`config.mk`:
```
export PLATFORM = asap7
export DESIGN_NAME = instr_prefetch
export DESIGN_NICKNAME = d
export VERILOG_FILES = /design/src/rtl/prefetch_pkg.sv /design/src/rtl/prefetch_fifo.sv /design/src/rtl/instr_prefetch.sv
export SDC_FILE = /design/constraint.sdc
export NUM_CORES = 1
export LEC_CHECK = 0
export BUFFER_PORTS_ARGS = -buffer_cell BUFx2_ASAP7_75t_R
export CORE_MARGIN = 1
export CORE_UTILIZATION = 56
export CORNER = BC
export DETAILED_ROUTE_END_ITERATION = 8
export HOLD_SLACK_MARGIN = 12.0
export PLACE_DENSITY = 0.84
export SLEW_MARGIN = 15
export SYNTH_ARGS = -nofsm -noshare
export SYNTH_HDL_FRONTEND = slang
export SYNTH_HIERARCHICAL = 1
export SYNTH_MINIMUM_KEEP_SIZE = 0
export SYNTH_SLANG_ARGS = --single-unit
```
`constraint.sdc`:
```
# times in ps, capacitances in fF
create_clock -name clk -period 435 [get_ports clk]
set_input_delay 65.25 -clock clk [delete_from_list [all_inputs] [get_ports clk]]
set_output_delay 65.25 -clock clk [all_outputs]
set_load 2 [all_outputs]
```
`src/rtl/prefetch_pkg.sv`:
```
// Shared types and default sizes for the instruction prefetch unit.
// Optional statistics counters are enabled with the PREFETCH_STATS_EN macro.
package prefetch_pkg;

    localparam int DEF_DEPTH = 4;
    localparam int DEF_AW    = 8;
    localparam int DEF_IW    = 8;

    typedef enum logic [1:0] {
        BOOT  = 2'd0,
        RUN   = 2'd1,
        DRAIN = 2'd2
    } prefetch_state_t;

    typedef struct packed {
        logic [DEF_IW-1:0] code;
        logic [DEF_AW-1:0] pc;
    } prefetch_entry_t;

endpackage

```
`src/rtl/prefetch_fifo.sv`:
```
// Instruction queue for the prefetch unit: DEPTH entries, synchronous clear,
// head entry always visible on rdata.
module prefetch_fifo
    import prefetch_pkg::*;
#(
    parameter int  DEPTH   = DEF_DEPTH,
    parameter type entry_t = prefetch_entry_t,
    localparam int PW      = $clog2(DEPTH),
    localparam int CW      = $clog2(DEPTH + 1)
) (
    input  logic          clk,
    input  logic          rst,
    input  logic          push,
    input  logic          pop,
    input  logic          clear,
    input  entry_t        wdata,
    output entry_t        rdata,
    output logic          full,
    output logic          empty,
    output logic [CW-1:0] count
);

    entry_t        mem [DEPTH];
    logic [PW-1:0] rd_ptr;
    logic [PW-1:0] wr_ptr;
    logic          do_push;
    logic          do_pop;

    assign empty   = (count == '0);
    assign full    = (count == CW'(DEPTH));
    assign do_pop  = pop && !empty;
    assign do_push = push && (!full || do_pop);
    assign rdata   = mem[rd_ptr];

    // Pointers wrap naturally because DEPTH is a power of two.
    always_ff @(posedge clk or negedge rst) begin
        if (!rst) begin
            rd_ptr <= '0;
            wr_ptr <= '0;
            count  <= '0;
            for (int i = 0; i < DEPTH; i++) begin
                mem[i] <= '0;
            end
        end else if (clear) begin
            rd_ptr <= '0;
            wr_ptr <= '0;
            count  <= '0;
        end else begin
            if (do_push) begin
                mem[wr_ptr] <= wdata;
                wr_ptr      <= wr_ptr + 1'b1;
            end
            if (do_pop) begin
                rd_ptr <= rd_ptr + 1'b1;
            end
            count <= count + CW'(do_push) - CW'(do_pop);
        end
    end

endmodule

```
`src/rtl/instr_prefetch.sv`:
```
// Instruction prefetch: credit-limited fetch requests, in-order response queue,
// flush/drain handling. Define PREFETCH_STATS_EN to add fetch/stall counters.
module instr_prefetch
    import prefetch_pkg::*;
#(
    parameter int DEPTH = DEF_DEPTH,
    parameter int AW    = DEF_AW,
    parameter int IW    = DEF_IW
) (
    input  logic            clk,
    input  logic            rst,
    output logic            imem_req,
    output logic [AW-1:0]   imem_addr,
    input  logic            imem_gnt,
    input  logic            imem_rvalid,
    input  logic [IW-1:0]   imem_rdata,
    input  logic            flush,
    input  logic [AW-1:0]   flush_pc,
    input  logic            stall,
    output logic            instr_valid,
    output logic [IW-1:0]   instr_code,
    output logic [AW-1:0]   instr_pc,
`ifdef PREFETCH_STATS_EN
    output logic [15:0]     fetch_count,
    output logic [15:0]     stall_count,
`endif
    output prefetch_state_t state_dbg
);

    localparam int CW = $clog2(DEPTH + 1);

    typedef struct packed {
        logic [IW-1:0] code;
        logic [AW-1:0] pc;
    } entry_t;

    prefetch_state_t state;
    prefetch_state_t state_nxt;
    logic [AW-1:0]   fetch_pc;
    logic [AW-1:0]   resp_pc;
    logic [CW-1:0]   outstanding;
    logic [CW-1:0]   outstanding_nxt;
    logic [CW-1:0]   q_count;
    logic            q_full;
    logic            q_empty;
    logic            credit_ok;
    logic            accept;
    logic            rsp;
    logic            push;
    logic            pop;
    entry_t          q_wdata;
    entry_t          q_rdata;

    // Handshake: a request transfers on a cycle with imem_req && imem_gnt; the
    // address is held until then. Responses return in order, one per cycle.
    assign credit_ok = ({1'b0, q_count} + {1'b0, outstanding}) < (CW + 1)'(DEPTH);
    assign accept    = imem_req && imem_gnt;
    assign rsp       = imem_rvalid && (outstanding != '0);
    assign outstanding_nxt = outstanding + CW'(accept) - CW'(rsp);

    assign push    = rsp && (state == RUN) && !flush && !q_full;
    assign pop     = !q_empty && !stall && !flush;
    assign q_wdata = '{code: imem_rdata, pc: resp_pc};

    assign imem_addr   = fetch_pc;
    assign instr_valid = !q_empty;
    assign instr_code  = q_rdata.code;
    assign instr_pc    = q_rdata.pc;
    assign state_dbg   = state;

    always_comb begin
        state_nxt = state;
        imem_req  = 1'b0;
        case (state)
            BOOT: state_nxt = RUN;
            RUN: begin
                imem_req = credit_ok && !flush;
                if (flush && (outstanding_nxt != '0)) begin
                    state_nxt = DRAIN;
                end
            end
            DRAIN: begin
                if (!flush && (outstanding_nxt == '0)) begin
                    state_nxt = RUN;
                end
            end
            default: state_nxt = BOOT;
        endcase
    end

    // resp_pc tracks the address of the next response that will be kept.
    always_ff @(posedge clk or negedge rst) begin
        if (!rst) begin
            state       <= BOOT;
            fetch_pc    <= '0;
            resp_pc     <= '0;
            outstanding <= '0;
        end else begin
            state       <= state_nxt;
            outstanding <= outstanding_nxt;
            if (flush) begin
                fetch_pc <= flush_pc;
                resp_pc  <= flush_pc;
            end else begin
                if (accept) begin
                    fetch_pc <= fetch_pc + 1'b1;
                end
                if (push) begin
                    resp_pc <= resp_pc + 1'b1;
                end
            end
        end
    end

    prefetch_fifo #(
        .DEPTH   (DEPTH),
        .entry_t (entry_t)
    ) u_fifo (
        .clk   (clk),
        .rst   (rst),
        .push  (push),
        .pop   (pop),
        .clear (flush),
        .wdata (q_wdata),
        .rdata (q_rdata),
        .full  (q_full),
        .empty (q_empty),
        .count (q_count)
    );

`ifdef PREFETCH_STATS_EN
    always_ff @(posedge clk or negedge rst) begin
        if (!rst) begin
            fetch_count <= '0;
            stall_count <= '0;
        end else begin
            if (pop && (fetch_count != 16'hFFFF)) begin
                fetch_count <= fetch_count + 16'd1;
            end
            if (instr_valid && stall && (stall_count != 16'hFFFF)) begin
                stall_count <= stall_count + 16'd1;
            end
        end
    end
`endif

endmodule

```
`asap7_excerpts/config.mk`:
```
# Some lines of asap7/config.mk
# The design's config.mk overrides what is set with ?=.
export DONT_USE_CELLS          = *x1p*_ASAP7* *xp*_ASAP7*
export DONT_USE_CELLS          += SDF* ICG*
export MIN_ROUTING_LAYER       ?= M2
export MIN_CLK_ROUTING_LAYER   ?= M4
export MAX_ROUTING_LAYER       ?= M7
```
`asap7_excerpts/tech.lef`:
```
# Some lines of asap7/lef/asap7_tech_1x_201209.lef
LAYER M2
  TYPE ROUTING ;
  DIRECTION HORIZONTAL ;
  WIDTH 0.018 ;
  PITCH 0.045 0.036 ;
END M2
LAYER M3
  TYPE ROUTING ;
  DIRECTION VERTICAL ;
  PITCH 0.036 ;
  WIDTH 0.018 ;
END M3
LAYER M4
  TYPE ROUTING ;
  DIRECTION HORIZONTAL ;
  PITCH 0.048 ;
  WIDTH 0.024 ;
END M4
LAYER M5
  TYPE ROUTING ;
  DIRECTION VERTICAL ;
  PITCH 0.048 ;
  WIDTH 0.024 ;
END M5
LAYER M6
  TYPE ROUTING ;
  DIRECTION HORIZONTAL ;
  PITCH 0.064 ;
  WIDTH 0.032 ;
END M6
LAYER M7
  TYPE ROUTING ;
  DIRECTION VERTICAL ;
  PITCH 0.064 ;
  WIDTH 0.032 ;
  TYPE ROUTING ;
  DIRECTION VERTICAL ;
END M7
# Some lines of asap7/lef/asap7sc7p5t_28_R_1x_220121a.lef
SITE asap7sc7p5t
  CLASS CORE ;
  SIZE 0.054 BY 0.270 ;
END asap7sc7p5t
```
`asap7_excerpts/setRC.tcl`:
```
# Some lines of asap7/setRC.tcl
# Resistance in kohm and capacitance in fF, per um of wire. Final timing uses extracted values instead.
set_layer_rc -layer M2 -resistance 4.62311E-02 -capacitance 1.84542E-01
set_layer_rc -layer M3 -resistance 3.63251E-02 -capacitance 1.53955E-01
set_layer_rc -layer M4 -resistance 2.03083E-02 -capacitance 1.89434E-01
set_layer_rc -layer M5 -resistance 1.93005E-02 -capacitance 1.71593E-01
set_layer_rc -layer M6 -resistance 1.18619E-02 -capacitance 1.76146E-01
set_layer_rc -layer M7 -resistance 1.25311E-02 -capacitance 1.47030E-01
set_wire_rc -signal -resistance 3.23151E-02 -capacitance 1.73323E-01
set_wire_rc -clock -resistance 5.13971E-02 -capacitance 1.44549E-01
```
`asap7_excerpts/cells.lib`:
```
/* An excerpt, not the whole library; the values are those that the flow read. Cells: for some kinds
   of gate, the type with the most instances after synthesis (run 1). It also covers part of the
   worst setup path after synthesis (run 1). Delay tables are given for some arcs of that path.
   Where several tables fit an arc's edges, the slowest sets its delay; tables that set no delay on
   this path are left out. All files have the units and conditions of the first. Other cells,
   attributes and tables are omitted. */
/* asap7/lib/NLDM/asap7sc7p5t_AO_RVT_FF_nldm_211120.lib.gz */
library (asap7sc7p5t_AO_RVT_FF_nldm_211120) {
  delay_model : table_lookup;
  capacitive_load_unit (1,ff);
  leakage_power_unit : "1pW";
  time_unit : "1ps";
  voltage_unit : "1V";
  nom_temperature : 0;
  nom_voltage : 0.77;
  operating_conditions (PVT_0P77V_0C) {
    process : 1;
    temperature : 0;
    voltage : 0.77;
  }
  cell (AO21x1_ASAP7_75t_R) {
    area : 0.08748;
    leakage_power () {
      value : 82.0151;
    }
    pin (Y) {
      direction : output;
      function : "(A1 * A2) + (B)";
    }
    pin (A1) {
      direction : input;
      capacitance : 0.620008;
      rise_capacitance : 0.620008;
      fall_capacitance : 0.611597;
    }
    pin (A2) {
      direction : input;
      capacitance : 0.634173;
      rise_capacitance : 0.634173;
      fall_capacitance : 0.634001;
    }
    pin (B) {
      direction : input;
      capacitance : 0.634463;
      rise_capacitance : 0.626818;
      fall_capacitance : 0.634463;
    }
  }
}
/* asap7/lib/NLDM/asap7sc7p5t_INVBUF_RVT_FF_nldm_220122.lib.gz */
library (asap7sc7p5t_INVBUF_RVT_FF_nldm_211120) {
  lu_table_template (delay_template_7x7_x1) {
    variable_1 : input_net_transition;
    variable_2 : total_output_net_capacitance;
  }
  cell (BUFx2_ASAP7_75t_R) {
    area : 0.0729;
    pin (Y) {
      direction : output;
      function : "A";
      timing () {
        related_pin : "A";
        timing_sense : positive_unate;
        timing_type : combinational;
        cell_rise (delay_template_7x7_x1) {
          index_1 ("5, 10, 20, 40, 80, 160, 320");
          index_2 ("1.44, 2.88, 5.76, 11.52, 23.04, 46.08, 92.16");
          values ( \
            "12.833, 15.1458, 19.2469, 27.0069, 42.2618, 72.6543, 133.354", \
            "14.375, 16.6819, 20.7855, 28.5441, 43.7948, 74.1835, 134.892", \
            "17.1077, 19.4002, 23.4934, 31.2509, 46.5124, 76.8973, 137.61", \
            "20.8177, 23.184, 27.2907, 35.1222, 50.3904, 80.7705, 141.482", \
            "25.6039, 28.1015, 32.3042, 40.0777, 55.4388, 85.8452, 146.558", \
            "31.6728, 34.398, 38.8072, 46.5747, 61.8341, 92.0182, 152.527", \
            "38.4882, 41.6179, 46.4592, 54.3858, 69.8277, 100.137, 160.306" \
          );
        }
      }
    }
    pin (A) {
      direction : input;
      capacitance : 0.577042;
      rise_capacitance : 0.577042;
      fall_capacitance : 0.576706;
    }
  }
  cell (INVx1_ASAP7_75t_R) {
    area : 0.04374;
    leakage_power () {
      value : 32.6162;
    }
    pin (Y) {
      direction : output;
      function : "!A";
    }
    pin (A) {
      direction : input;
      capacitance : 0.683716;
      rise_capacitance : 0.683678;
      fall_capacitance : 0.683716;
    }
  }
}
/* asap7/lib/NLDM/asap7sc7p5t_SIMPLE_RVT_FF_nldm_211120.lib.gz */
library (asap7sc7p5t_SIMPLE_RVT_FF_nldm_250407) {
  lu_table_template (delay_template_7x7) {
    variable_1 : input_net_transition;
    variable_2 : total_output_net_capacitance;
  }
  cell (AND2x2_ASAP7_75t_R) {
    area : 0.08748;
    pin (Y) {
      direction : output;
      function : "(A * B)";
      timing () {
        related_pin : "B";
        timing_sense : positive_unate;
        timing_type : combinational;
        cell_rise (delay_template_7x7) {
          index_1 ("5, 10, 20, 40, 80, 160, 320");
          index_2 ("1.44, 2.88, 5.76, 11.52, 23.04, 46.08, 92.16");
          values ( \
            "14.5526, 17.064, 21.3821, 29.3052, 44.6323, 75.0805, 135.871", \
            "16.0074, 18.5079, 22.8394, 30.7643, 46.0984, 76.553, 137.348", \
            "18.674, 21.1732, 25.5252, 33.439, 48.7714, 79.2408, 140.036", \
            "22.2, 24.7497, 29.1523, 37.1895, 52.5519, 83.0027, 143.811", \
            "26.787, 29.3834, 33.8191, 41.8233, 57.2419, 87.7866, 148.593", \
            "32.2677, 35.0826, 39.6322, 47.6557, 62.9111, 93.4601, 154.605", \
            "38.3376, 41.5458, 46.4652, 54.6509, 69.957, 100.328, 161.188" \
          );
        }
      }
    }
    pin (A) {
      direction : input;
      capacitance : 0.565527;
      rise_capacitance : 0.565527;
      fall_capacitance : 0.554236;
    }
    pin (B) {
      direction : input;
      capacitance : 0.577011;
      rise_capacitance : 0.576139;
      fall_capacitance : 0.577011;
    }
  }
  cell (AND4x1_ASAP7_75t_R) {
    area : 0.10206;
    cell_leakage_power : 60.849;
    leakage_power () {
      value : 60.849;
    }
    pin (Y) {
      direction : output;
      function : "(A * B * C * D)";
    }
    pin (A) {
      direction : input;
      capacitance : 0.65759;
      rise_capacitance : 0.656388;
      fall_capacitance : 0.65759;
    }
    pin (B) {
      direction : input;
      capacitance : 0.613859;
      rise_capacitance : 0.613859;
      fall_capacitance : 0.603316;
    }
    pin (C) {
      direction : input;
      capacitance : 0.612111;
      rise_capacitance : 0.612111;
      fall_capacitance : 0.600632;
    }
    pin (D) {
      direction : input;
      capacitance : 0.630056;
      rise_capacitance : 0.630056;
      fall_capacitance : 0.617848;
    }
  }
  cell (XNOR2x2_ASAP7_75t_R) {
    area : 0.16038;
    pin (Y) {
      direction : output;
      function : "(A * B) + (!A * !B)";
      timing () {
        related_pin : "B";
        timing_sense : negative_unate;
        timing_type : combinational;
        when : "!A";
        cell_fall (delay_template_7x7) {
          index_1 ("5, 10, 20, 40, 80, 160, 320");
          index_2 ("1.44, 2.88, 5.76, 11.52, 23.04, 46.08, 92.16");
          values ( \
            "24.56, 27.1547, 31.4057, 38.8004, 52.5193, 79.3931, 132.907", \
            "25.7601, 28.3497, 32.6001, 39.9901, 53.7281, 80.5736, 134.113", \
            "27.6704, 30.2613, 34.5213, 41.9206, 55.6373, 82.525, 136.033", \
            "30.3133, 32.8804, 37.1038, 44.4967, 58.2212, 85.0833, 138.608", \
            "34.0129, 36.5606, 40.8017, 48.1692, 61.8567, 88.7215, 142.259", \
            "38.8308, 41.4018, 45.6585, 53.0398, 66.7461, 93.5975, 147.034", \
            "44.7823, 47.3656, 51.6344, 59.0338, 72.7726, 99.6366, 153.142" \
          );
        }
      }
    }
    pin (A) {
      direction : input;
      capacitance : 1.08224;
      rise_capacitance : 1.07583;
      fall_capacitance : 1.08224;
    }
    pin (B) {
      direction : input;
      capacitance : 1.01434;
      rise_capacitance : 1.01434;
      fall_capacitance : 0.918217;
    }
  }
}
/* asap7/lib/NLDM/asap7sc7p5t_SEQ_RVT_FF_nldm_220123.lib */
library (asap7sc7p5t_SEQ_RVT_FF_nldm_220123) {
  cell (DFFASRHQNx1_ASAP7_75t_R) {
    area : 0.37908;
    leakage_power () {
      value : 190.671;
    }
    pin (QN) {
      direction : output;
      function : "IQN";
    }
    pin (CLK) {
      direction : input;
      capacitance : 0.503152;
      rise_capacitance : 0.503152;
      fall_capacitance : 0.502958;
    }
    pin (D) {
      direction : input;
      capacitance : 0.623429;
      rise_capacitance : 0.623429;
      fall_capacitance : 0.620511;
    }
    pin (RESETN) {
      direction : input;
      capacitance : 0.802909;
      rise_capacitance : 0.802909;
      fall_capacitance : 0.800303;
    }
    pin (SETN) {
      direction : input;
      capacitance : 1.16446;
      rise_capacitance : 1.16211;
      fall_capacitance : 1.16446;
    }
    ff (IQN,IQNN) {
      clear : "!SETN";
      clocked_on : "CLK";
      next_state : "!D";
      preset : "!RESETN";
    }
  }
}
```
Cells and area after synthesis (run 1), for the excerpt's cell types
Instances and area: INVx1 (count 103, total area 4.505 sq um); DFFASRHQNx1 (count 92, total area 34.875 sq um); AO21x1 (count 74, total area 6.474 sq um); AND4x1 (count 48, total area 4.899 sq um); BUFx2 (count 29, total area 2.114 sq um); AND2x2 (count 11, total area 0.962 sq um); XNOR2x2 (count 10, total area 1.604 sq um); types not in the excerpt (34) (count 200, total area 21.083 sq um); total (count 567, total area 76.516 sq um).

Slew, load and delay along the worst setup path after synthesis (run 1)
No wires, ideal clock.

Kind: in2reg. Arrival at the input port: 65.2 ps.

Arcs: INVx1 (timing arc A->Y, edges fall->rise, input slew 0.0 ps, fanout 9, load 6.51 fF, cell delay 18.8 ps, output arrival 84.0 ps); AND3x1 (timing arc B->Y, edges rise->rise, input slew 40.0 ps, fanout 2, load 2.01 fF, cell delay 26.8 ps, output arrival 110.8 ps); NAND3x1 (timing arc B->Y, edges rise->fall, input slew 17.1 ps, fanout 3, load 1.91 fF, cell delay 11.1 ps, output arrival 121.9 ps); INVx1 (timing arc A->Y, edges fall->rise, input slew 14.7 ps, fanout 3, load 1.66 fF, cell delay 10.7 ps, output arrival 132.6 ps); BUFx2 (timing arc A->Y, edges rise->rise, input slew 13.7 ps, fanout 16, load 9.93 fF, cell delay 27.4 ps, output arrival 160.0 ps); INVx1 (timing arc A->Y, edges rise->fall, input slew 32.2 ps, fanout 3, load 1.98 fF, cell delay 13.8 ps, output arrival 173.8 ps); OA211x2 (timing arc B->Y, edges fall->fall, input slew 17.0 ps, fanout 1, load 2.24 fF, cell delay 31.0 ps, output arrival 204.8 ps); FAx1 (timing arc B->CON, edges fall->rise, input slew 13.3 ps, fanout 1, load 1.01 fF, cell delay 18.9 ps, output arrival 223.7 ps); XNOR2x2 (timing arc B->Y, edges rise->fall, input slew 28.6 ps, fanout 1, load 0.92 fF, cell delay 27.9 ps, output arrival 251.5 ps); XNOR2x2 (timing arc B->Y, edges fall->rise, input slew 7.4 ps, fanout 1, load 0.58 fF, cell delay 19.6 ps, output arrival 271.2 ps); AND2x2 (timing arc B->Y, edges rise->rise, input slew 6.7 ps, fanout 1, load 0.62 fF, cell delay 13.6 ps, output arrival 284.8 ps).

Arrival time: 284.8 ps. Required time: 420.4 ps. Setup slack: 135.6 ps.

==> impl_metrics.ini, run 1 <==
[flow_run]
cap_violations = 0

[pwr]
powerDensity_nw_per_um2 = 10900
static-leakage-power_nw = 41.6
total_power_mw = 0.934
ir_drop_mv = 4.42

[critical_path]
crit_chain = INVx1 > OA211x2 > AO21x1 > BUFx2
worstRegToRegCells = 9
critPathTopFamily = flip-flops
path_max_fanout = 17
critPathRequiredTime_ps = 370
cpMaxStageDelayCell = DFFASRHQNx1
critPathBufInv = 2
crit_path_max_incr_delay_ps = 89
critPathLaunchType = register
end_kind = output port
arrival_ps = 296
path_depth = 4
crit_type = register to output port

[route]
postRouteAntennaNets = 0
wl_um = 1510
m3_length_um = 791
drc_errors = 0
drt-initial-drc-count = 152
m4_length_um = 176
vias = 5570
wl_per_cell_um = 1.95
wl_m2_um = 502
viasPerCell = 7.19
first_pass_iters = 4

[clock_network]
h-tree-depth = 3
clock_path_buffers = 2
clock_latency_ps = 49
clkSinkCount = 92
ctsHoldBuffers = 0
cts-root-buf = BUFx4
cts_setup_buffers = 0
cts_tree = done
cts_resized = 0
numCtsBuffers = 9
clkTransAtPathRegs_ps = 22

[floorplan]
die_x_um = 13.7
core-area_um2 = 132
start_util = 0.581
fp.dieH_um = 13.7
die-area_um2 = 187
row_count = 42
ios = 50

[placement]
portBuffers = 49
gp_congestion = 0.534
hpwl_um = 1020
place_inst = 759

[sta]
tns_ps = 0
whs_ps = 25.7
period_needed_ps = 361
fmax_mhz = 2770
drv_slew = 0
fin_worst_skew_ps = 3.96
worstMarginPinSlew_ps = 201
finalHoldViolations = 0
fin_crit_sh = 0.830
setup_violations = 0
max_slew_margin = 0.372
rsz0062_at_grt = false

[yosys]
synth.distinct_cells = 41
synth-async-reset-ratio = 1.00
seq_area_frac_synth = 0.456
yosysTopAreaCell = DFFASRHQNx1
ys_warn_count = 33
synthFlopType = DFFASRHQNx1
syn-cell-area_um2 = 76.5
ys_seq_elements = 92
syn_inst = 567
syn_avg_cell_area_um2 = 0.135
synth.area.top_cells = DFFASRHQNx1 46%, AO21x1 8.5%, AND4x1 6.4%
yosysTopAreaCellShare = 0.456

[layout]
syn_to_final_growth_pct = 12.0
fin_cells = 775
nets = 710
final_common_cell = INVx1
final_cell_mix = 103 x INVx1, 92 x DFFASRHQNx1, 92 x TIEHIx1, 74 x AO21x1, 49 x BUFx2
finish.utilization = 0.651
n_antenna_cell = 0
drive_gt1_frac = 0.256

[global_route]
grt_max_degree = 57
grt_pass1_vias = 5147
grt_pass1_wl_um = 2490
gr-total-overflow = 0
gr-usage-all-layers = 0.100

[outcome]
status = complete, no violations

[worst_hold_path]
hold_path_depth = 3
hp-class = primary input to register
[per-stage QoR]
step / instance area (um^2) / worst slack [ps]
3_5_place_dp: 84.0 / 88.0
2_1_floorplan: 80.5 / 136
4_1_cts: 85.7 / 73.9
6_report: 85.7 / 73.8
5_1_grt: 85.7 / 68.7
3_3_place_gp: 84.0 / 95.8
[state kept, by name (all words and copies together), names as in the netlist]
register,cells
u_fifo/mem,64
imem_addr,8
resp_pc,8
outstanding,3
u_fifo/count,3
state_dbg,2
u_fifo/rd_ptr,2
u_fifo/wr_ptr,2
[per-layer routing]
layer | share of wire | GRT usage | vias to the layer above
M3 | 0.52 | 0.215 | 430
M4 | 0.12 | 0.0193 | 41
M1 | - | - | 2072
M2 | 0.33 | 0.223 | 3027
M7 | 0 | 0 | -
M6 | 0 | 0 | 0
M5 | 0.027 | 0.0297 | 0
[worst paths after layout]
path                                   from             end  slack (ps)
hold reg to reg              u_fifo/mem[50]  u_fifo/mem[50]          40
setup reg to reg            u_fifo/count[1]  u_fifo/mem[60]         112
max in group asynchronous               rst      resp_pc[6]         315
min in group asynchronous               rst  u_fifo/mem[35]          43
setup / recovery           u_fifo/rd_ptr[1]   instr_code[0]          74
hold / removal                  flush_pc[2]      resp_pc[2]          26
[cell families after synthesis]
kind of cell | Yosys count | share of synthesized area
xor gates and xnor gates | 13 | 0.0274
other | 2 | 0.00114
AOI/OAI and AO/OA | 165 | 0.219
adders and majority gates | 3 | 0.00705
buffers and inverters | 142 | 0.101
and+or+nand+nor | 150 | 0.188
DFF | 92 | 0.456
[cells in the mapped netlist (2+ instances only)]
| library cell | count |
|---|---|
| AND3x1 | 6 |
| AO32x1 | 11 |
| TIEHIx1 | 2 |
| NOR2x1 | 18 |
| OAI21x1 | 2 |
| AO22x1 | 2 |
| BUFx2 | 29 |
| AND4x1 | 48 |
| DFFASRHQNx1 | 92 |
| AOI21x1 | 9 |
| OR3x2 | 3 |
| BUFx3 | 3 |
| OR3x1 | 8 |
| OA21x2 | 20 |
| OR2x2 | 6 |
| XNOR2x2 | 10 |
| NAND2x1 | 25 |
| BUFx6f | 4 |
| XOR2x2 | 2 |
| OA211x2 | 21 |
| FAx1 | 2 |
| OR4x1 | 18 |
| AND2x2 | 11 |
| INVx1 | 103 |
| AO21x2 | 23 |
| AO21x1 | 74 |
[power by group]
group	internal [mW]	switching, mW
clock network	0.0699	0.119
registers	0.332	0.0478
logic	0.175	0.191
total	0.576	0.358
[tightest hold or removal path: cells and delay by family]
kind,cells,cell delay (ps)
buf+inv,1,11
simple gates,1,7
compound gates,1,5
[area by class of cell]
type	instances	area, um^2
tie	92	4.02
clock inverter	6	0.554
multi-input combinational	331	33.8
sequential	92	34.9
fill	704	46.0
tap	84	2.45
inverter	105	4.64
timing repair buffer	55	4.21
clock buffer	10	1.09
No activity file was read; power rests on OpenSTA's default activity.
==> run 2, diff against run 1 <==
==> constraint.sdc (replaced) <==
# times in ps, capacitances in fF
create_clock -name clk -period 333 [get_ports clk]
set_input_delay 49.95 -clock clk [delete_from_list [all_inputs] [get_ports clk]]
set_output_delay 49.95 -clock clk [all_outputs]
set_load 2 [all_outputs]
==> impl_metrics.ini, run 2 (same netlist as run 1, synthesis figures left out) <==
[clock_network]
cts_resized = 0
cts_tree = done
clock_path_buffers = 2
clock_latency_ps = 49
numCtsBuffers = 9
cts-root-buf = BUFx4
clkTransAtPathRegs_ps = 21
h-tree-depth = 3
clkSinkCount = 92

[layout]
n_antenna_cell = 0
nets = 715
drive_gt1_frac = 0.261
stdcell_area_um2 = 86.4
largest_register_ffs = 64
final_common_cell = INVx1
syn_to_final_growth_pct = 12.9
multi_input_area_um2 = 33.8
finish.utilization = 0.656
regArea_um2 = 34.9
final_cell_mix = 103 x INVx1, 92 x DFFASRHQNx1, 92 x TIEHIx1, 74 x AO21x1, 52 x BUFx2
regMostFlops = u_fifo/mem
fillers = 667
fin_cells = 780

[sta]
fin_worst_skew_ps = 3.06
worstMarginPinSlew_ps = 174
max_slew_margin = 0.457
finalHoldViolations = 0
drv_slew = 0
rsz0062_at_grt = false
whs_ps = 12.8
tns_ps = 0
setup_violations = 0
fin_ws_ps = 26.0
period_needed_ps = 307
fmax_mhz = 3260
fin_crit_sh = 0.922

[route]
drc_errors = 0
m4_length_um = 181
wl_per_cell_um = 2.00
first_pass_iters = 4
vias = 5726
drt-initial-drc-count = 168
postRouteAntennaNets = 0
m3_length_um = 804
wl_m2_um = 524
viasPerCell = 7.34
wl_um = 1560

[floorplan]
core-area_um2 = 132
ios = 50
fp.dieH_um = 13.7
die_x_um = 13.7
die-area_um2 = 187
row_count = 42
start_util = 0.581

[worst_hold_path]
hp-class = primary input to asynchronous set/reset pin

[critical_path]
rr_startpoint = u_fifo/count[1]
worstRegToRegCells = 9
crit_path_start = u_fifo/count[1]
end_kind = register
crit_end = state_dbg[1]
path_max_fanout = 7
reg2reg_setup_slack_ps = 26
r2r_end = state_dbg[1]
crit_type = register to register
arrival_ps = 342
critPathLaunchType = register
critPathRequiredTime_ps = 368

[global_route]
grt_max_degree = 93
gr-usage-all-layers = 0.103
grt_pass1_vias = 5172
gr-total-overflow = 0
grt_pass1_wl_um = 2540

[placement]
hpwl_um = 1030
place_ws_ps = 31.0
postPlaceCellArea_um2 = 84.5
gp_congestion = 0.535
place_inst = 763
portBuffers = 49

[flow_run]
cap_violations = 0

[pwr]
powerDensity_nw_per_um2 = 14400
total_power_mw = 1.24
static-leakage-power_nw = 42.6
ir_drop_mv = 5.31

[outcome]
status = complete, no violations
[run 2: cell count changes in the layout (fill, tap and decap cells not counted), sizes merged]
cell  change
BUF       +9
INV       -4
[run 2: timing repair]
| action | in CTS | in global routing |
|---|---|---|
| hold buffers | 1 | 0 |
| setup buffers | 0 | 0 |
| hold endpoints to repair | 1 | 0 |
[run 2: worst min-delay path by stage]
stage,startpoint,endpoint,slack (ps),depth (start not counted)
after floorplan,rst,imem_addr[0],33,0
after detailed placement,u_fifo/mem[60],u_fifo/mem[60],40,1
after global routing,rst,u_fifo/mem[33],13,2
after CTS,flush_pc[1],resp_pc[1],19,3
final,rst,u_fifo/mem[33],13,2
after global placement,u_fifo/mem[60],u_fifo/mem[60],39,1
[run 2: worst max-delay path, cell delays in order, from the launching register on]
cell,delay [ps]
DFFASRHQNx1,67
INVx1,23
AO22x1,32
AO21x2,28
XNOR2x2,23
AND2x2,16
FAx1,44
NAND2x1,25
OR2x2,18
AO32x1,18
[run 2: power by group]
group | internal [mW] | total, mW | switching, mW
clock | 0.124 | 0.266 | 0.142
combinational | 0.230 | 0.480 | 0.250
sequential | 0.434 | 0.497 | 0.0631
[run 2: final cells by class]
| class | count | share of cell area |
|---|---|---|
| Tap cell | 84 | 0.0283 |
| Clock buffer | 14 | 0.0191 |
| Sequential cell | 92 | 0.404 |
| Multi-Input combinational cell | 331 | 0.392 |
| Timing Repair Buffer | 60 | 0.0550 |
| Inverter | 105 | 0.0537 |
| Tie cell | 92 | 0.0466 |
| Clock inverter | 2 | 0.00219 |
[run 2: per-layer routing]
metal / track usage / share of wire
M7: 0 / 0
M6: 0 / 0
M5: 0.0343 / 0.033
M3: 0.213 / 0.51
M2: 0.236 / 0.34
M4: 0.0193 / 0.12
==> run 3, diff against run 2 <==
--- a/config.mk
+++ b/config.mk
@@ -10,7 +10,7 @@
 export CORE_UTILIZATION = 56
 export CORNER = BC
 export DETAILED_ROUTE_END_ITERATION = 8
-export HOLD_SLACK_MARGIN = 12.0
+export HOLD_SLACK_MARGIN = 15.0
 export PLACE_DENSITY = 0.84
 export SLEW_MARGIN = 15
 export SYNTH_ARGS = -nofsm -noshare
==> impl_metrics.ini, run 3 (same netlist as run 1, synthesis figures left out) <==
[outcome]
status = complete, no violations

[sta]
drv_slew = 0
fin_worst_skew_ps = 3.12
period_needed_ps = 307
setup_violations = 0
fin_crit_sh = 0.922
worstMarginPinSlew_ps = 167
max_slew_margin = 0.479
finalHoldViolations = 0
rsz0062_at_grt = false
fmax_mhz = 3260
tns_ps = 0

[critical_path]
crit_path_max_incr_delay_ps = 67
cpMaxStageDelayCell = DFFASRHQNx1
critPathRequiredTime_ps = 369
critPathBufInv = 1
arrival_ps = 343
crit_type = register to register
r2r_end = state_dbg[1]
rr_startpoint = u_fifo/count[1]
crit_chain = INVx1 > AO22x1 > AO21x2 > XNOR2x2 > AND2x2 > FAx1 > NAND2x1 > OR2x2 > AO32x1
worstRegToRegCells = 9
end_kind = register
critPathTopFamily = compound AO/OA/AOI/OAI gates
path_max_fanout = 7
critPathLaunchType = register
reg2reg_setup_slack_ps = 26

[worst_hold_path]
hold_path_depth = 3
hold_end = resp_pc[1]
hp-class = primary input to register
min_from = flush_pc[1]

[route]
postRouteAntennaNets = 0
drc_errors = 0
wl_um = 1570
first_pass_iters = 4
drt-initial-drc-count = 137
wl_per_cell_um = 2.01
vias = 5737
viasPerCell = 7.35

[clock_network]
clock_latency_ps = 49
clkSinkCount = 92
cts_setup_buffers = 0
h-tree-depth = 3
cts_tree = done
clkTransAtPathRegs_ps = 20
cts-root-buf = BUFx4
numCtsBuffers = 9
clock_path_buffers = 2

[layout]
drive_gt1_frac = 0.263
stdcell_area_um2 = 86.5
n_antenna_cell = 0
final_cell_mix = 103 x INVx1, 92 x DFFASRHQNx1, 92 x TIEHIx1, 74 x AO21x1, 53 x BUFx2
syn_to_final_growth_pct = 13.0
fin_cells = 781
nets = 716
regMostFlops = u_fifo/mem
largest_register_ffs = 64
final_common_cell = INVx1

[pwr]
ir_drop_mv = 5.31
powerDensity_nw_per_um2 = 14400
static-leakage-power_nw = 42.6

[global_route]
gr-total-overflow = 0
grt_pass1_vias = 5172
grt_max_degree = 93
gr-usage-all-layers = 0.103
grt_pass1_wl_um = 2540

[floorplan]
start_util = 0.581
die-area_um2 = 187
core-area_um2 = 132
fp.dieH_um = 13.7
die_x_um = 13.7
ios = 50
row_count = 42

[placement]
postPlaceCellArea_um2 = 84.5
gp_congestion = 0.535
place_inst = 763
portBuffers = 49
hpwl_um = 1030

[flow_run]
cap_violations = 0
-- run 3: changes by cell type in the layout (fill, tap and decap cells not counted) --
| cell | delta |
|---|---|
| BUFx2 | +1 |
-- run 3: how the worst max path moves through the flow --
stage                    startpoint               to  slack (ps)  cells past startpoint
floorplan                     flush  u_fifo/count[2]          49                     11
global placement    u_fifo/count[1]     state_dbg[1]          39                      9
detailed placement  u_fifo/count[1]     state_dbg[1]          31                      9
CTS                 u_fifo/count[1]     state_dbg[1]          26                      9
global route        u_fifo/count[1]     state_dbg[1]          17                      9
finish              u_fifo/count[1]     state_dbg[1]          26                      9
-- run 3: per-layer routing --
| metal | routed length [um] | GRT usage | vias to the layer above |
|---|---|---|---|
| M3 | 804 | 0.213 | 461 |
| M4 | 187 | 0.0193 | 52 |
| M1 | - | - | 2084 |
| M2 | 521 | 0.236 | 3140 |
| M6 | 0 | 0 | 0 |
| M5 | 52 | 0.0343 | 0 |
| M7 | 0 | 0 | - |
-- run 3: final cells by class --
type,count,area (um^2)
Tap cell,84,2.45
Tie cell,92,4.02
Clock buffer,14,1.65
Sequential cell,92,34.9
Multi-Input combinational cell,331,33.8
Inverter,105,4.64
Timing Repair Buffer,61,4.83
Clock inverter,2,0.190
Fill cell,668,45.2
-- run 3: through the flow --
step                      hold slack, ps  worst slack, ps  total power, mW   util
after floorplan                     33.0             48.9            0.883      -
after global placement              39.4             39.5            0.978  0.642
after detailed placement            39.6             31.0            0.985  0.642
after CTS                           19.1             26.1             1.24  0.656
after global routing                18.0             16.9             1.28  0.657
final                               19.8             25.8             1.24  0.657
-- run 3: report_power, final --
| group | switching (mW) | internal [mW] |
|---|---|---|
| registers | 0.0631 | 0.434 |
| clock network | 0.142 | 0.124 |
| logic | 0.250 | 0.230 |
| total | 0.455 | 0.788 |
-- run 3: what timing repair did --
item                                   4_1_cts  5_1_grt
hold buffers                                 1        1
resized for setup                            0        0
endpoints found under the hold margin        1        2
-- run 3: worst min-delay path, cell delays in order --
cell,delay (ps)
BUFx2,11
AND2x2,13
AO31x2,9
